===== src/rtl/mem_access_pkg.sv =====
// Shared types for the memory access unit: funct3 codes, FSM states, timeout default,
// and request classification helpers used by the top-level.
package mem_access_pkg;

  typedef enum logic [2:0] {
    F3_B  = 3'b000,
    F3_H  = 3'b001,
    F3_W  = 3'b010,
    F3_BU = 3'b100,
    F3_HU = 3'b101
  } funct3_e;

  typedef enum logic {
    S_IDLE = 1'b0,
    S_WAIT = 1'b1
  } state_e;

  localparam int unsigned TIMEOUT_DEFAULT = 255;
  localparam int          CNT_W           = 8;

  // Exactly one of load/store, and a width code that exists for that kind.
  function automatic logic f3_legal(input logic ld, input logic st, input logic [2:0] f3);
    logic ok;
    ok = 1'b0;
    if (ld && !st) begin
      case (f3)
        F3_B, F3_H, F3_W, F3_BU, F3_HU: ok = 1'b1;
        default:                        ok = 1'b0;
      endcase
    end else if (st && !ld) begin
      case (f3)
        F3_B, F3_H, F3_W: ok = 1'b1;
        default:          ok = 1'b0;
      endcase
    end
    return ok;
  endfunction

  function automatic logic misaligned(input logic [2:0] f3, input logic [1:0] off);
    logic mis;
    case (f3)
      F3_H, F3_HU: mis = off[0];
      F3_W:        mis = (off != 2'b00);
      default:     mis = 1'b0;
    endcase
    return mis;
  endfunction

endpackage


===== src/rtl/mem_access_unit_if.sv =====
// Pipeline-side request/writeback/error signals plus data-memory port of the access unit.
// slave = the access unit itself, master = the pipeline/memory environment driving it.
interface mem_access_unit_if;

  logic        req_valid;
  logic        req_ready;
  logic        req_load;
  logic        req_store;
  logic [2:0]  req_funct3;
  logic [31:0] req_addr;
  logic [31:0] req_wdata;
  logic [4:0]  req_rd;

  logic        dmem_read;
  logic        dmem_write;
  logic [31:0] dmem_address;
  logic [3:0]  dmem_wmask;
  logic [31:0] dmem_wdata;
  logic [31:0] dmem_rdata;
  logic        dmem_resp;

  logic        wb_valid;
  logic [4:0]  wb_rd;
  logic [31:0] wb_rdata;

  logic        err_misalign;
  logic        err_illegal;
  logic        err_timeout;

  modport slave (
    input  req_valid, req_load, req_store, req_funct3, req_addr, req_wdata, req_rd,
    output req_ready,
    output dmem_read, dmem_write, dmem_address, dmem_wmask, dmem_wdata,
    input  dmem_rdata, dmem_resp,
    output wb_valid, wb_rd, wb_rdata,
    output err_misalign, err_illegal, err_timeout
  );

  modport master (
    output req_valid, req_load, req_store, req_funct3, req_addr, req_wdata, req_rd,
    input  req_ready,
    input  dmem_read, dmem_write, dmem_address, dmem_wmask, dmem_wdata,
    output dmem_rdata, dmem_resp,
    input  wb_valid, wb_rd, wb_rdata,
    input  err_misalign, err_illegal, err_timeout
  );

endinterface


===== src/rtl/mau_align.sv =====
// Combinational lane logic: byte-enable/shift for stores, extract/extend for loads.
// Zero latency, no state, no backpressure.
module mau_align
  import mem_access_pkg::*;
(
  input  logic [2:0]  i_st_funct3,
  input  logic [1:0]  i_st_off,
  input  logic [31:0] i_st_wdata,
  output logic [3:0]  o_wmask,
  output logic [31:0] o_wdata,
  input  logic [2:0]  i_ld_funct3,
  input  logic [1:0]  i_ld_off,
  input  logic [31:0] i_ld_rdata,
  output logic [31:0] o_rdata
);

  logic [31:0] w_ld_sh;

  assign o_wdata = i_st_wdata << {i_st_off, 3'b000};
  assign w_ld_sh = i_ld_rdata >> {i_ld_off, 3'b000};

  always_comb begin
    o_wmask = 4'b1111;
    case (i_st_funct3)
      F3_B:    o_wmask = 4'b0001 << i_st_off;
      F3_H:    o_wmask = 4'b0011 << i_st_off;
      default: o_wmask = 4'b1111;
    endcase
  end

  always_comb begin
    o_rdata = w_ld_sh;
    case (i_ld_funct3)
      F3_B:    o_rdata = {{24{w_ld_sh[7]}}, w_ld_sh[7:0]};
      F3_BU:   o_rdata = {24'h000000, w_ld_sh[7:0]};
      F3_H:    o_rdata = {{16{w_ld_sh[15]}}, w_ld_sh[15:0]};
      F3_HU:   o_rdata = {16'h0000, w_ld_sh[15:0]};
      default: o_rdata = w_ld_sh;
    endcase
  end

endmodule


===== src/rtl/mem_access_unit.sv =====
// Single-outstanding load/store unit: strobes 1 cycle after accept, writeback 1 cycle after dmem_resp.
// req_ready only in IDLE; errors pulse one cycle after accept; WAIT aborts after TIMEOUT resp-less cycles.
module mem_access_unit
  import mem_access_pkg::*;
#(
  parameter int unsigned TIMEOUT = TIMEOUT_DEFAULT
) (
  input  logic             clk,
  input  logic             rst_n,
  mem_access_unit_if.slave bus
);

  state_e             r_state, w_state;
  logic [CNT_W-1:0]   r_cnt, w_cnt;
  logic               r_read, w_read;
  logic               r_write, w_write;
  logic [31:0]        r_addr, w_addr;
  logic [3:0]         r_wmask, w_wmask;
  logic [31:0]        r_wdata, w_wdata;
  logic               r_is_load, w_is_load;
  logic [2:0]         r_funct3, w_funct3;
  logic [1:0]         r_off, w_off;
  logic [4:0]         r_rd, w_rd;
  logic               r_wb_valid, w_wb_valid;
  logic [4:0]         r_wb_rd, w_wb_rd;
  logic [31:0]        r_wb_rdata, w_wb_rdata;
  logic               r_err_mis, w_err_mis;
  logic               r_err_ill, w_err_ill;
  logic               r_err_to, w_err_to;

  logic               w_legal;
  logic               w_misal;
  logic [3:0]         w_st_mask;
  logic [31:0]        w_st_wdata;
  logic [31:0]        w_ld_rdata;

  assign w_legal = f3_legal(bus.req_load, bus.req_store, bus.req_funct3);
  assign w_misal = misaligned(bus.req_funct3, bus.req_addr[1:0]);

  // Store lanes come from the live request; load extraction uses the captured op.
  mau_align u_align (
    .i_st_funct3 (bus.req_funct3),
    .i_st_off    (bus.req_addr[1:0]),
    .i_st_wdata  (bus.req_wdata),
    .o_wmask     (w_st_mask),
    .o_wdata     (w_st_wdata),
    .i_ld_funct3 (r_funct3),
    .i_ld_off    (r_off),
    .i_ld_rdata  (bus.dmem_rdata),
    .o_rdata     (w_ld_rdata)
  );

  always_comb begin
    w_state    = r_state;
    w_cnt      = r_cnt;
    w_read     = r_read;
    w_write    = r_write;
    w_addr     = r_addr;
    w_wmask    = r_wmask;
    w_wdata    = r_wdata;
    w_is_load  = r_is_load;
    w_funct3   = r_funct3;
    w_off      = r_off;
    w_rd       = r_rd;
    w_wb_valid = 1'b0;
    w_wb_rd    = 5'd0;
    w_wb_rdata = 32'd0;
    w_err_mis  = 1'b0;
    w_err_ill  = 1'b0;
    w_err_to   = 1'b0;

    case (r_state)
      S_IDLE: begin
        if (bus.req_valid) begin
          if (!w_legal) begin
            w_err_ill = 1'b1;
          end else if (w_misal) begin
            w_err_mis = 1'b1;
          end else begin
            w_state   = S_WAIT;
            w_cnt     = '0;
            w_read    = bus.req_load;
            w_write   = bus.req_store;
            w_addr    = {bus.req_addr[31:2], 2'b00};
            w_wmask   = bus.req_store ? w_st_mask : 4'b0000;
            w_wdata   = bus.req_store ? w_st_wdata : 32'd0;
            w_is_load = bus.req_load;
            w_funct3  = bus.req_funct3;
            w_off     = bus.req_addr[1:0];
            w_rd      = bus.req_rd;
          end
        end
      end

      S_WAIT: begin
        if (bus.dmem_resp) begin
          w_state    = S_IDLE;
          w_read     = 1'b0;
          w_write    = 1'b0;
          w_wb_valid = 1'b1;
          w_wb_rd    = r_rd;
          w_wb_rdata = r_is_load ? w_ld_rdata : 32'd0;
        end else if ((32'(r_cnt) + 32'd1) >= TIMEOUT) begin
          // This was the TIMEOUT-th strobe cycle without a response.
          w_state  = S_IDLE;
          w_read   = 1'b0;
          w_write  = 1'b0;
          w_err_to = 1'b1;
        end else begin
          w_cnt = r_cnt + 8'd1;
        end
      end

      default: w_state = S_IDLE;
    endcase
  end

  always_ff @(posedge clk or negedge rst_n) begin
    if (!rst_n) begin
      r_state    <= S_IDLE;
      r_cnt      <= '0;
      r_read     <= 1'b0;
      r_write    <= 1'b0;
      r_addr     <= 32'd0;
      r_wmask    <= 4'd0;
      r_wdata    <= 32'd0;
      r_is_load  <= 1'b0;
      r_funct3   <= 3'd0;
      r_off      <= 2'd0;
      r_rd       <= 5'd0;
      r_wb_valid <= 1'b0;
      r_wb_rd    <= 5'd0;
      r_wb_rdata <= 32'd0;
      r_err_mis  <= 1'b0;
      r_err_ill  <= 1'b0;
      r_err_to   <= 1'b0;
    end else begin
      r_state    <= w_state;
      r_cnt      <= w_cnt;
      r_read     <= w_read;
      r_write    <= w_write;
      r_addr     <= w_addr;
      r_wmask    <= w_wmask;
      r_wdata    <= w_wdata;
      r_is_load  <= w_is_load;
      r_funct3   <= w_funct3;
      r_off      <= w_off;
      r_rd       <= w_rd;
      r_wb_valid <= w_wb_valid;
      r_wb_rd    <= w_wb_rd;
      r_wb_rdata <= w_wb_rdata;
      r_err_mis  <= w_err_mis;
      r_err_ill  <= w_err_ill;
      r_err_to   <= w_err_to;
    end
  end

  assign bus.req_ready    = (r_state == S_IDLE);
  assign bus.dmem_read    = r_read;
  assign bus.dmem_write   = r_write;
  assign bus.dmem_address = r_addr;
  assign bus.dmem_wmask   = r_wmask;
  assign bus.dmem_wdata   = r_wdata;
  assign bus.wb_valid     = r_wb_valid;
  assign bus.wb_rd        = r_wb_rd;
  assign bus.wb_rdata     = r_wb_rdata;
  assign bus.err_misalign = r_err_mis;
  assign bus.err_illegal  = r_err_ill;
  assign bus.err_timeout  = r_err_to;

endmodule


===== src/flat_wrapper.sv =====
// flat-port wrapper written by rule: the top's interface ports become plain ports
module mem_access_unit_flat import mem_access_pkg::*;
#(
  parameter int unsigned TIMEOUT = TIMEOUT_DEFAULT
)
  (clk, rst_n, bus_req_valid, bus_req_load, bus_req_store, bus_req_funct3, bus_req_addr, bus_req_wdata, bus_req_rd, bus_req_ready, bus_dmem_read, bus_dmem_write, bus_dmem_address, bus_dmem_wmask, bus_dmem_wdata, bus_dmem_rdata, bus_dmem_resp, bus_wb_valid, bus_wb_rd, bus_wb_rdata, bus_err_misalign, bus_err_illegal, bus_err_timeout);
  mem_access_unit_if bus_i ();
  input  logic clk;
  input  logic rst_n;
  input wire logic [$bits(bus_i.req_valid)-1:0] bus_req_valid;
  input wire logic [$bits(bus_i.req_load)-1:0] bus_req_load;
  input wire logic [$bits(bus_i.req_store)-1:0] bus_req_store;
  input wire logic [$bits(bus_i.req_funct3)-1:0] bus_req_funct3;
  input wire logic [$bits(bus_i.req_addr)-1:0] bus_req_addr;
  input wire logic [$bits(bus_i.req_wdata)-1:0] bus_req_wdata;
  input wire logic [$bits(bus_i.req_rd)-1:0] bus_req_rd;
  output wire logic [$bits(bus_i.req_ready)-1:0] bus_req_ready;
  output wire logic [$bits(bus_i.dmem_read)-1:0] bus_dmem_read;
  output wire logic [$bits(bus_i.dmem_write)-1:0] bus_dmem_write;
  output wire logic [$bits(bus_i.dmem_address)-1:0] bus_dmem_address;
  output wire logic [$bits(bus_i.dmem_wmask)-1:0] bus_dmem_wmask;
  output wire logic [$bits(bus_i.dmem_wdata)-1:0] bus_dmem_wdata;
  input wire logic [$bits(bus_i.dmem_rdata)-1:0] bus_dmem_rdata;
  input wire logic [$bits(bus_i.dmem_resp)-1:0] bus_dmem_resp;
  output wire logic [$bits(bus_i.wb_valid)-1:0] bus_wb_valid;
  output wire logic [$bits(bus_i.wb_rd)-1:0] bus_wb_rd;
  output wire logic [$bits(bus_i.wb_rdata)-1:0] bus_wb_rdata;
  output wire logic [$bits(bus_i.err_misalign)-1:0] bus_err_misalign;
  output wire logic [$bits(bus_i.err_illegal)-1:0] bus_err_illegal;
  output wire logic [$bits(bus_i.err_timeout)-1:0] bus_err_timeout;
  assign bus_i.req_valid = bus_req_valid;
  assign bus_i.req_load = bus_req_load;
  assign bus_i.req_store = bus_req_store;
  assign bus_i.req_funct3 = bus_req_funct3;
  assign bus_i.req_addr = bus_req_addr;
  assign bus_i.req_wdata = bus_req_wdata;
  assign bus_i.req_rd = bus_req_rd;
  assign bus_req_ready = bus_i.req_ready;
  assign bus_dmem_read = bus_i.dmem_read;
  assign bus_dmem_write = bus_i.dmem_write;
  assign bus_dmem_address = bus_i.dmem_address;
  assign bus_dmem_wmask = bus_i.dmem_wmask;
  assign bus_dmem_wdata = bus_i.dmem_wdata;
  assign bus_i.dmem_rdata = bus_dmem_rdata;
  assign bus_i.dmem_resp = bus_dmem_resp;
  assign bus_wb_valid = bus_i.wb_valid;
  assign bus_wb_rd = bus_i.wb_rd;
  assign bus_wb_rdata = bus_i.wb_rdata;
  assign bus_err_misalign = bus_i.err_misalign;
  assign bus_err_illegal = bus_i.err_illegal;
  assign bus_err_timeout = bus_i.err_timeout;
  mem_access_unit #(.TIMEOUT(TIMEOUT)) u_core (.clk(clk), .rst_n(rst_n), .bus(bus_i));
endmodule

===== config.mk =====
export PLATFORM = asap7
export DESIGN_NAME = mem_access_unit_flat
export DESIGN_NICKNAME = d
export VERILOG_FILES = /design/src/rtl/mem_access_pkg.sv /design/src/rtl/mem_access_unit_if.sv /design/src/rtl/mau_align.sv /design/src/rtl/mem_access_unit.sv /design/src/flat_wrapper.sv
export SDC_FILE = /design/constraint.sdc
export NUM_CORES = 1
export LEC_CHECK = 0
export ABC_AREA = 1
export BUFFER_PORTS_ARGS = -buffer_cell BUFx2_ASAP7_75t_R
export CAP_MARGIN = 20
export CELL_PAD_IN_SITES_DETAIL_PLACEMENT = 1
export CELL_PAD_IN_SITES_GLOBAL_PLACEMENT = 1
export CORE_MARGIN = 1
export CORE_UTILIZATION = 43
export CORNER = BC
export CTS_BUF_LIST = BUFx4_ASAP7_75t_R
export CTS_CLUSTER_SIZE = 28
export DETAILED_ROUTE_END_ITERATION = 8
export PLACE_DENSITY = 0.81
export SLEW_MARGIN = 20
export SYNTH_ARGS = -nofsm -noshare
export SYNTH_HDL_FRONTEND = slang
export SYNTH_HIERARCHICAL = 1
export SYNTH_MINIMUM_KEEP_SIZE = 0
export SYNTH_SLANG_ARGS = --single-unit

===== constraint.sdc =====
# times in ps, capacitances in fF
create_clock -name clk -period 220 [get_ports clk]
set_clock_uncertainty 10 [all_clocks]
set_input_delay 44 -clock clk [delete_from_list [all_inputs] [get_ports clk]]
set_output_delay 44 -clock clk [all_outputs]
set_load 1 [all_outputs]

### Word level (Yosys, flattened, before mapping)

Cells that the tools add are included.

* equal/unequal tests: 13
* divide/modulo/power cells: 0
* shifts and indexed selects: 4
* order comparisons: 1
* multipliers: 0
* add/sub/neg operators: 2
* bitwise gates (word level): 2
* reduce and logical (&&, ||, !) cells: 13
* mux-type cells: 48

Operator list (count)
* $mux W32: 4
* $pmux W32 S4: 1
* $mux W8: 5
* $ge A32 B8 Y1 const B: 1
* $shl A32 B5 Y32: 1
* $shr A32 B5 Y32: 1
* $mux W1: 29
* $pmux W8 S2: 1
* $eq A3 B3 Y1 const B: 4
* $mux W5: 2
* $add A8 B1 Y9 const B: 1
* $add A8 B1 Y8 const B: 1
* $ne A2 B2 Y1 const B: 4
* $pmux W1 S2: 4
* $pmux W4 S2: 1
* $reduce_and A4 Y1: 2
* $eq A3 B1 Y1 const B: 2
* $logic_not A3 Y1: 2
* $reduce_and A5 Y1: 1
* $reduce_or A5 Y1: 1
* $mux W4: 1
* $shl A1 B2 Y4 const A: 1
* $shl A2 B2 Y4 const A: 1
* $eq A3 B2 Y1 const B: 1
* other kinds (8): 11

* memories: 0
* flip-flop bits (word level): 129
* output and inout port bits: 112
* RAM bits: 0
* bits of input ports: 110
* latch bits: 0
* ROM bits: 0

### Depth between registers and ports, before layout

* depth after elaboration: 8
* mapped depth: 10
* mapped depth without buffers: 9

### Cells and area by module

Netlist, hierarchy kept.

By module, submodules not included
* mem_access_unit: cells each 609, instances 1, area each 85.891 µm²
* mau_align: cells each 262, instances 1, area each 27.381 µm²

### Worst setup path after synthesis

OpenSTA, ideal clock, no wires.

* path type: register to register
* start: register u_core.r_funct3[1]
* end: register u_core.r_wb_rdata[16], in the netlist u_core/bus.wb_rdata[16]
* arrival: 182.7 ps
* required time: 195.1 ps
* clock period less this slack: 207.6 ps
* setup slack: 12.4 ps
* cell stages (with the launch flop): 9
* path buffers: 1
* cell sequence: DFFASRHQNx1 INVx1 INVx3 NAND2x2 NOR2x2 OAI21x1 BUFx12f NAND3x2 AND3x1

* cells in the longest elaborated chain, start to end: 5
* elaborated cells on any way between the ends: 8
* classes of those cells: 3 x eq/ne; 4 x mux; 1 x reduce/logical

Ends and longest elaborated chain
* start, declared: RTL line mem_access_unit.sv:21 `logic [2:0] r_funct3, w_funct3;`
* start signal, assigned: RTL line mem_access_unit.sv:146 `r_funct3 <= w_funct3;`
* $eq A3 B3 Y1, or another cell as far along: RTL line mau_align.sv:33 `case (i_ld_funct3)`
* $pmux W32 S4 (*): RTL line mau_align.sv:33
* named net u_core.w_ld_rdata[16]: RTL line mem_access_unit.sv:35 `logic [31:0] w_ld_rdata;`
* $mux W32 (*): RTL line mem_access_unit.sv:102 `w_wb_rdata = r_is_load ? w_ld_rdata : 32'd0;`
* $mux W32 (*): RTL line mem_access_unit.sv:96 `if (bus.dmem_resp) begin`
* $mux W32 (*): RTL line mem_access_unit.sv:72 `case (r_state)`
* named net u_core.w_wb_rdata[16]: RTL line mem_access_unit.sv:26 `logic [31:0] r_wb_rdata, w_wb_rdata;`
* end signal, assigned: RTL line mem_access_unit.sv:151 `r_wb_rdata <= w_wb_rdata;`
* end, declared: RTL line mem_access_unit.sv:26

The timed path passes the listed nets; every way through them passes the cells marked *.
A chain may end at the register's enable or synchronous reset.

### Worst setup path in the final report

* start: register u_core.r_cnt[2]
* end: register u_core.r_cnt[0]

* cells in the longest elaborated chain, start to end: 4

Ends and longest elaborated chain
* start, declared: RTL line mem_access_unit.sv:14 `logic [CNT_W-1:0] r_cnt, w_cnt;`
* start signal, assigned: RTL line mem_access_unit.sv:139 `r_cnt <= w_cnt;`
* $add A8 B1 Y9: RTL line mem_access_unit.sv:103 `end else if ((32'(r_cnt) + 32'd1) >= TIMEOUT) begin`
* $ge A32 B8 Y1: RTL line mem_access_unit.sv:103
* $ne A2 B2 Y1 (no line)
* $reduce_and A5 Y1 (no line)

Every way passes these cells.

==> flow_metrics.tcl <==
set metrics [dict create \
    grtUsageTotal_pct 10.4 \
    stdcell_count 1452 \
    drive_above_1_share_pct 39.1 \
    worst-path-buf-inv 1 \
    dp_hpwl_um 2080 \
    finalCritPeriodShare_pct 96.0 \
    vias 8869 \
    wl_m4_um 233 \
    critical_path_class "reg -> reg" \
    num_io_pins 222 \
    initial_core_util_pct 43.9 \
    die_height_um 18.2 \
    synth.cell_area_sq_um 113 \
    core_sq_um 258 \
    dp_cells 1337 \
    crit_required_ps 251 \
    row_count 59 \
    slowest_stage "DFFASRHQNx1" \
    ys_seq_elements 129 \
    maxCapViolations 0 \
    syn2layout_area_growth_pct 32.2 \
    cts_tree "done" \
    p_leak_nw 75.6 \
    slew_viol_final 0 \
    status "completed" \
    n_fill_cell 2051 \
    m3_length_um 1410 \
    syn_area_per_cell_sq_um 0.130 \
    wire_per_inst_um 1.94 \
    power_density_nw_per_um2 20000 \
    hold_viol_final 0 \
    synth_cell_types 30 \
    vdd.ir_drop.worst_uv 7520 \
    clk_pin_slew_ps 20 \
    grt_pass1_wl_um 4420 \
    cts-resized-gates 0 \
    final_core_util_pct 58.0 \
    syn_inst 871 \
    hp-class "in -> reg" \
    n_antenna_cell 0 \
    dieWidth_um 18.2 \
    critPathMaxFanout 8 \
    critPathLaunchType "register" \
    multiInputGateArea_sq_um 52.0 \
    endpoint_kind "register" \
    htreeDepth 4 \
    gp_congestion 0.552 \
    viasPerCell 6.11 \
    cp_top_family "simple AND/OR/NAND/NOR gates" \
    tightest_slew_ps 77.1 \
    setup_tns_ps 0 \
    ctsRootBufferMaster "BUFx4" \
    crit_chain "NOR2x2, NAND2x2, NOR2x1, NAND2x1, OAI21x1, OAI21x1, BUFx6f, NAND2x1, NAND2x1" \
    drc 0 \
    fmax_mhz 4730 \
    clockBufferDepth 2 \
    nets 1431 \
    setup_violations 0 \
    grt_pass1_vias 8961 \
    first_pass_iters 5 \
    cts_buffers 17 \
    detail-route-antenna-nets 0 \
    cts_sinks 129 \
    numPortBuffers 219 \
    design.die.area_sq_um 332 \
    worstPathArrival_ps 242 \
    path_common_cell "NAND2x1" \
    cp_slowest_stage_delay_ps 55 \
    yosysWarnings 34 \
    grt_max_degree 43 \
    drt_iter0_drc 118 \
    grt_overflow 0 \
    min_period_ps 211 \
    relSlewSlack_pct 75.9 \
    seq_area_frac_synth_pct 43.2 \
    seq_area_sq_um 48.9 \
    wl_um 2820 \
    rsz0062_at_grt "false" \
    routedLengthm2_um 1010 \
    r2r_setup_slack_ps 9 \
    clkLatencyLatePin_ps 56 \
]
==> logic make-up (layout without fill, tap and decap cells) <==
logic type | count (synthesis) | count (layout) | share of synthesized area, %
AO/OA/AOI/OAI | 194 | 194 | 17.4
XOR/XNOR | 2 | 2 | 0.283
buffers and inverters | 222 | 556 | 10.9
flip-flops | 129 | 129 | 43.2
other | 2 | 131 | 0.0772
AND/OR/NAND/NOR | 322 | 322 | 28.2
==> layout make-up <==
cell class	count	area share [%]
flip-flops and latches	129	32.7
tie cells	131	3.83
inverters	169	5.02
clock inverters	15	1.68
multi-input cells	518	34.7
clock buffers	17	1.16
repair buffers	355	18.6
well taps	118	2.30
==> Yosys cell counts (all sizes together) <==
master     number  share of area (%)
AND2           84                6.5
TIEHI           1              0.039
AND3           41                3.2
OA21           23                2.1
OR2             1              0.077
AOI22          17                2.2
BUF            53                4.2
OAI21          41                4.2
NAND2          72                5.8
NOR3            4               0.57
INV           169                6.6
DFFASRHQN     129                 43
XOR2            2               0.28
OR4             1              0.090
AOI21           9               0.93
NOR2           98                7.8
NAND3          20                4.1
AND4            1              0.090
TIELO           1              0.039
AO21          104                8.0
==> cell usage in the layout (no fill, tap or decap) <==
cell	netlist	routed
AND2x2	84	84
AND3x1	41	41
AND4x1	1	1
AO21x1	104	104
AOI21x1	9	9
AOI22x1	17	17
BUFx2	31	293
BUFx3	15	43
BUFx4	0	17
BUFx6f	3	19
CKINVDCx5p33	0	4
CKINVDCx6p67	0	1
DFFASRHQNx1	129	129
INVx1	164	164
INVx2	3	4
INVx3	1	3
INVx4	0	2
INVx5	1	6
NAND2x1	68	68
NAND2x2	4	4
NAND3x1	9	9
NAND3x2	11	11
NOR2x1	93	93
NOR2x2	5	5
NOR3x1	4	4
OA21x2	23	23
OAI21x1	41	41
OR2x2	1	1
OR4x1	1	1
TIEHIx1	1	129
TIELOx1	1	2
XOR2x2	2	2
==> sequential cells by signal, indices dropped and copies added, names as in the netlist, 2 cells and up <==
name / cells
u_core/r_cnt: 8
u_core/bus.wb_rdata: 32
u_core/bus.dmem_wdata: 32
u_core/r_off: 2
u_core/r_funct3: 3
u_core/bus.dmem_wmask: 4
u_core/r_rd: 5
u_core/bus.dmem_address: 30
u_core/bus.wb_rd: 5
==> routing by layer <==
| layer | vias to the layer above | part of all wire, % | track usage, % |
|---|---|---|---|
| M1 | 3441 | - | - |
| M2 | 4778 | 36 | 22.3 |
| M3 | 485 | 50 | 21.7 |
| M4 | 165 | 8.3 | 3.06 |
| M5 | 0 | 5.9 | 3.95 |
| M6 | 0 | 0 | 0 |
| M7 | - | 0 | 0 |
==> per-stage QoR <==
stage                     hold WS [ps]  power [W]  instance area [sq um]  setup WS (ps)
after floorplan                   17.1    0.00198                    119           12.4
after global placement            28.2    0.00229                    139           6.48
after detailed placement          28.7    0.00231                    139           3.45
after CTS                        0.542    0.00297                    149           4.46
after global routing              1.44    0.00310                    150           2.85
final                             5.38    0.00299                    150           8.77
==> report_power, final <==
group | total [W] | switching, W | internal (W)
combinational | 0.00136 | 0.000696 | 0.000666
sequential | 0.000984 | 0.000124 | 0.000860
clock | 0.000642 | 0.000406 | 0.000236
total | 0.00299 | 0.00123 | 0.00176
==> worst reg2reg max path, delay by kind of cell, from the launching register on <==
| kind | cells | stage delay (ps) |
|---|---|---|
| compound gates | 2 | 28 |
| buf+inv | 1 | 19 |
| flops | 1 | 55 |
| simple gates | 6 | 85 |
==> timing repair <==
item,CTS,global route
endpoints found under the setup margin,0,8
hold buffers,73,2
hold endpoints to repair,61,2
setup buffers,0,8
==> worst paths after layout <==
| path | startpoint | end | depth (start not counted) |
|---|---|---|---|
| setup / recovery | u_core/r_cnt[2]$_DFFE_PN0P_ | u_core/r_cnt[0]$_DFFE_PN0P_ | 9 |
| hold / removal | bus_req_valid | u_core/bus.err_illegal$_DFF_PN0_ | 3 |
| setup reg to reg | u_core/r_cnt[2]$_DFFE_PN0P_ | u_core/r_cnt[0]$_DFFE_PN0P_ | 9 |
| hold reg to reg | u_core/bus.dmem_read$_DFFE_PN0P_ | u_core/bus.dmem_read$_DFFE_PN0P_ | 1 |
| max in group asynchronous | rst_n | u_core/bus.dmem_wdata[27]$_DFFE_PN0P_ | 3 |
| min in group asynchronous | rst_n | u_core/bus.wb_rdata[15]$_DFF_PN0_ | 3 |
No activity file was read; power rests on OpenSTA's default activity.
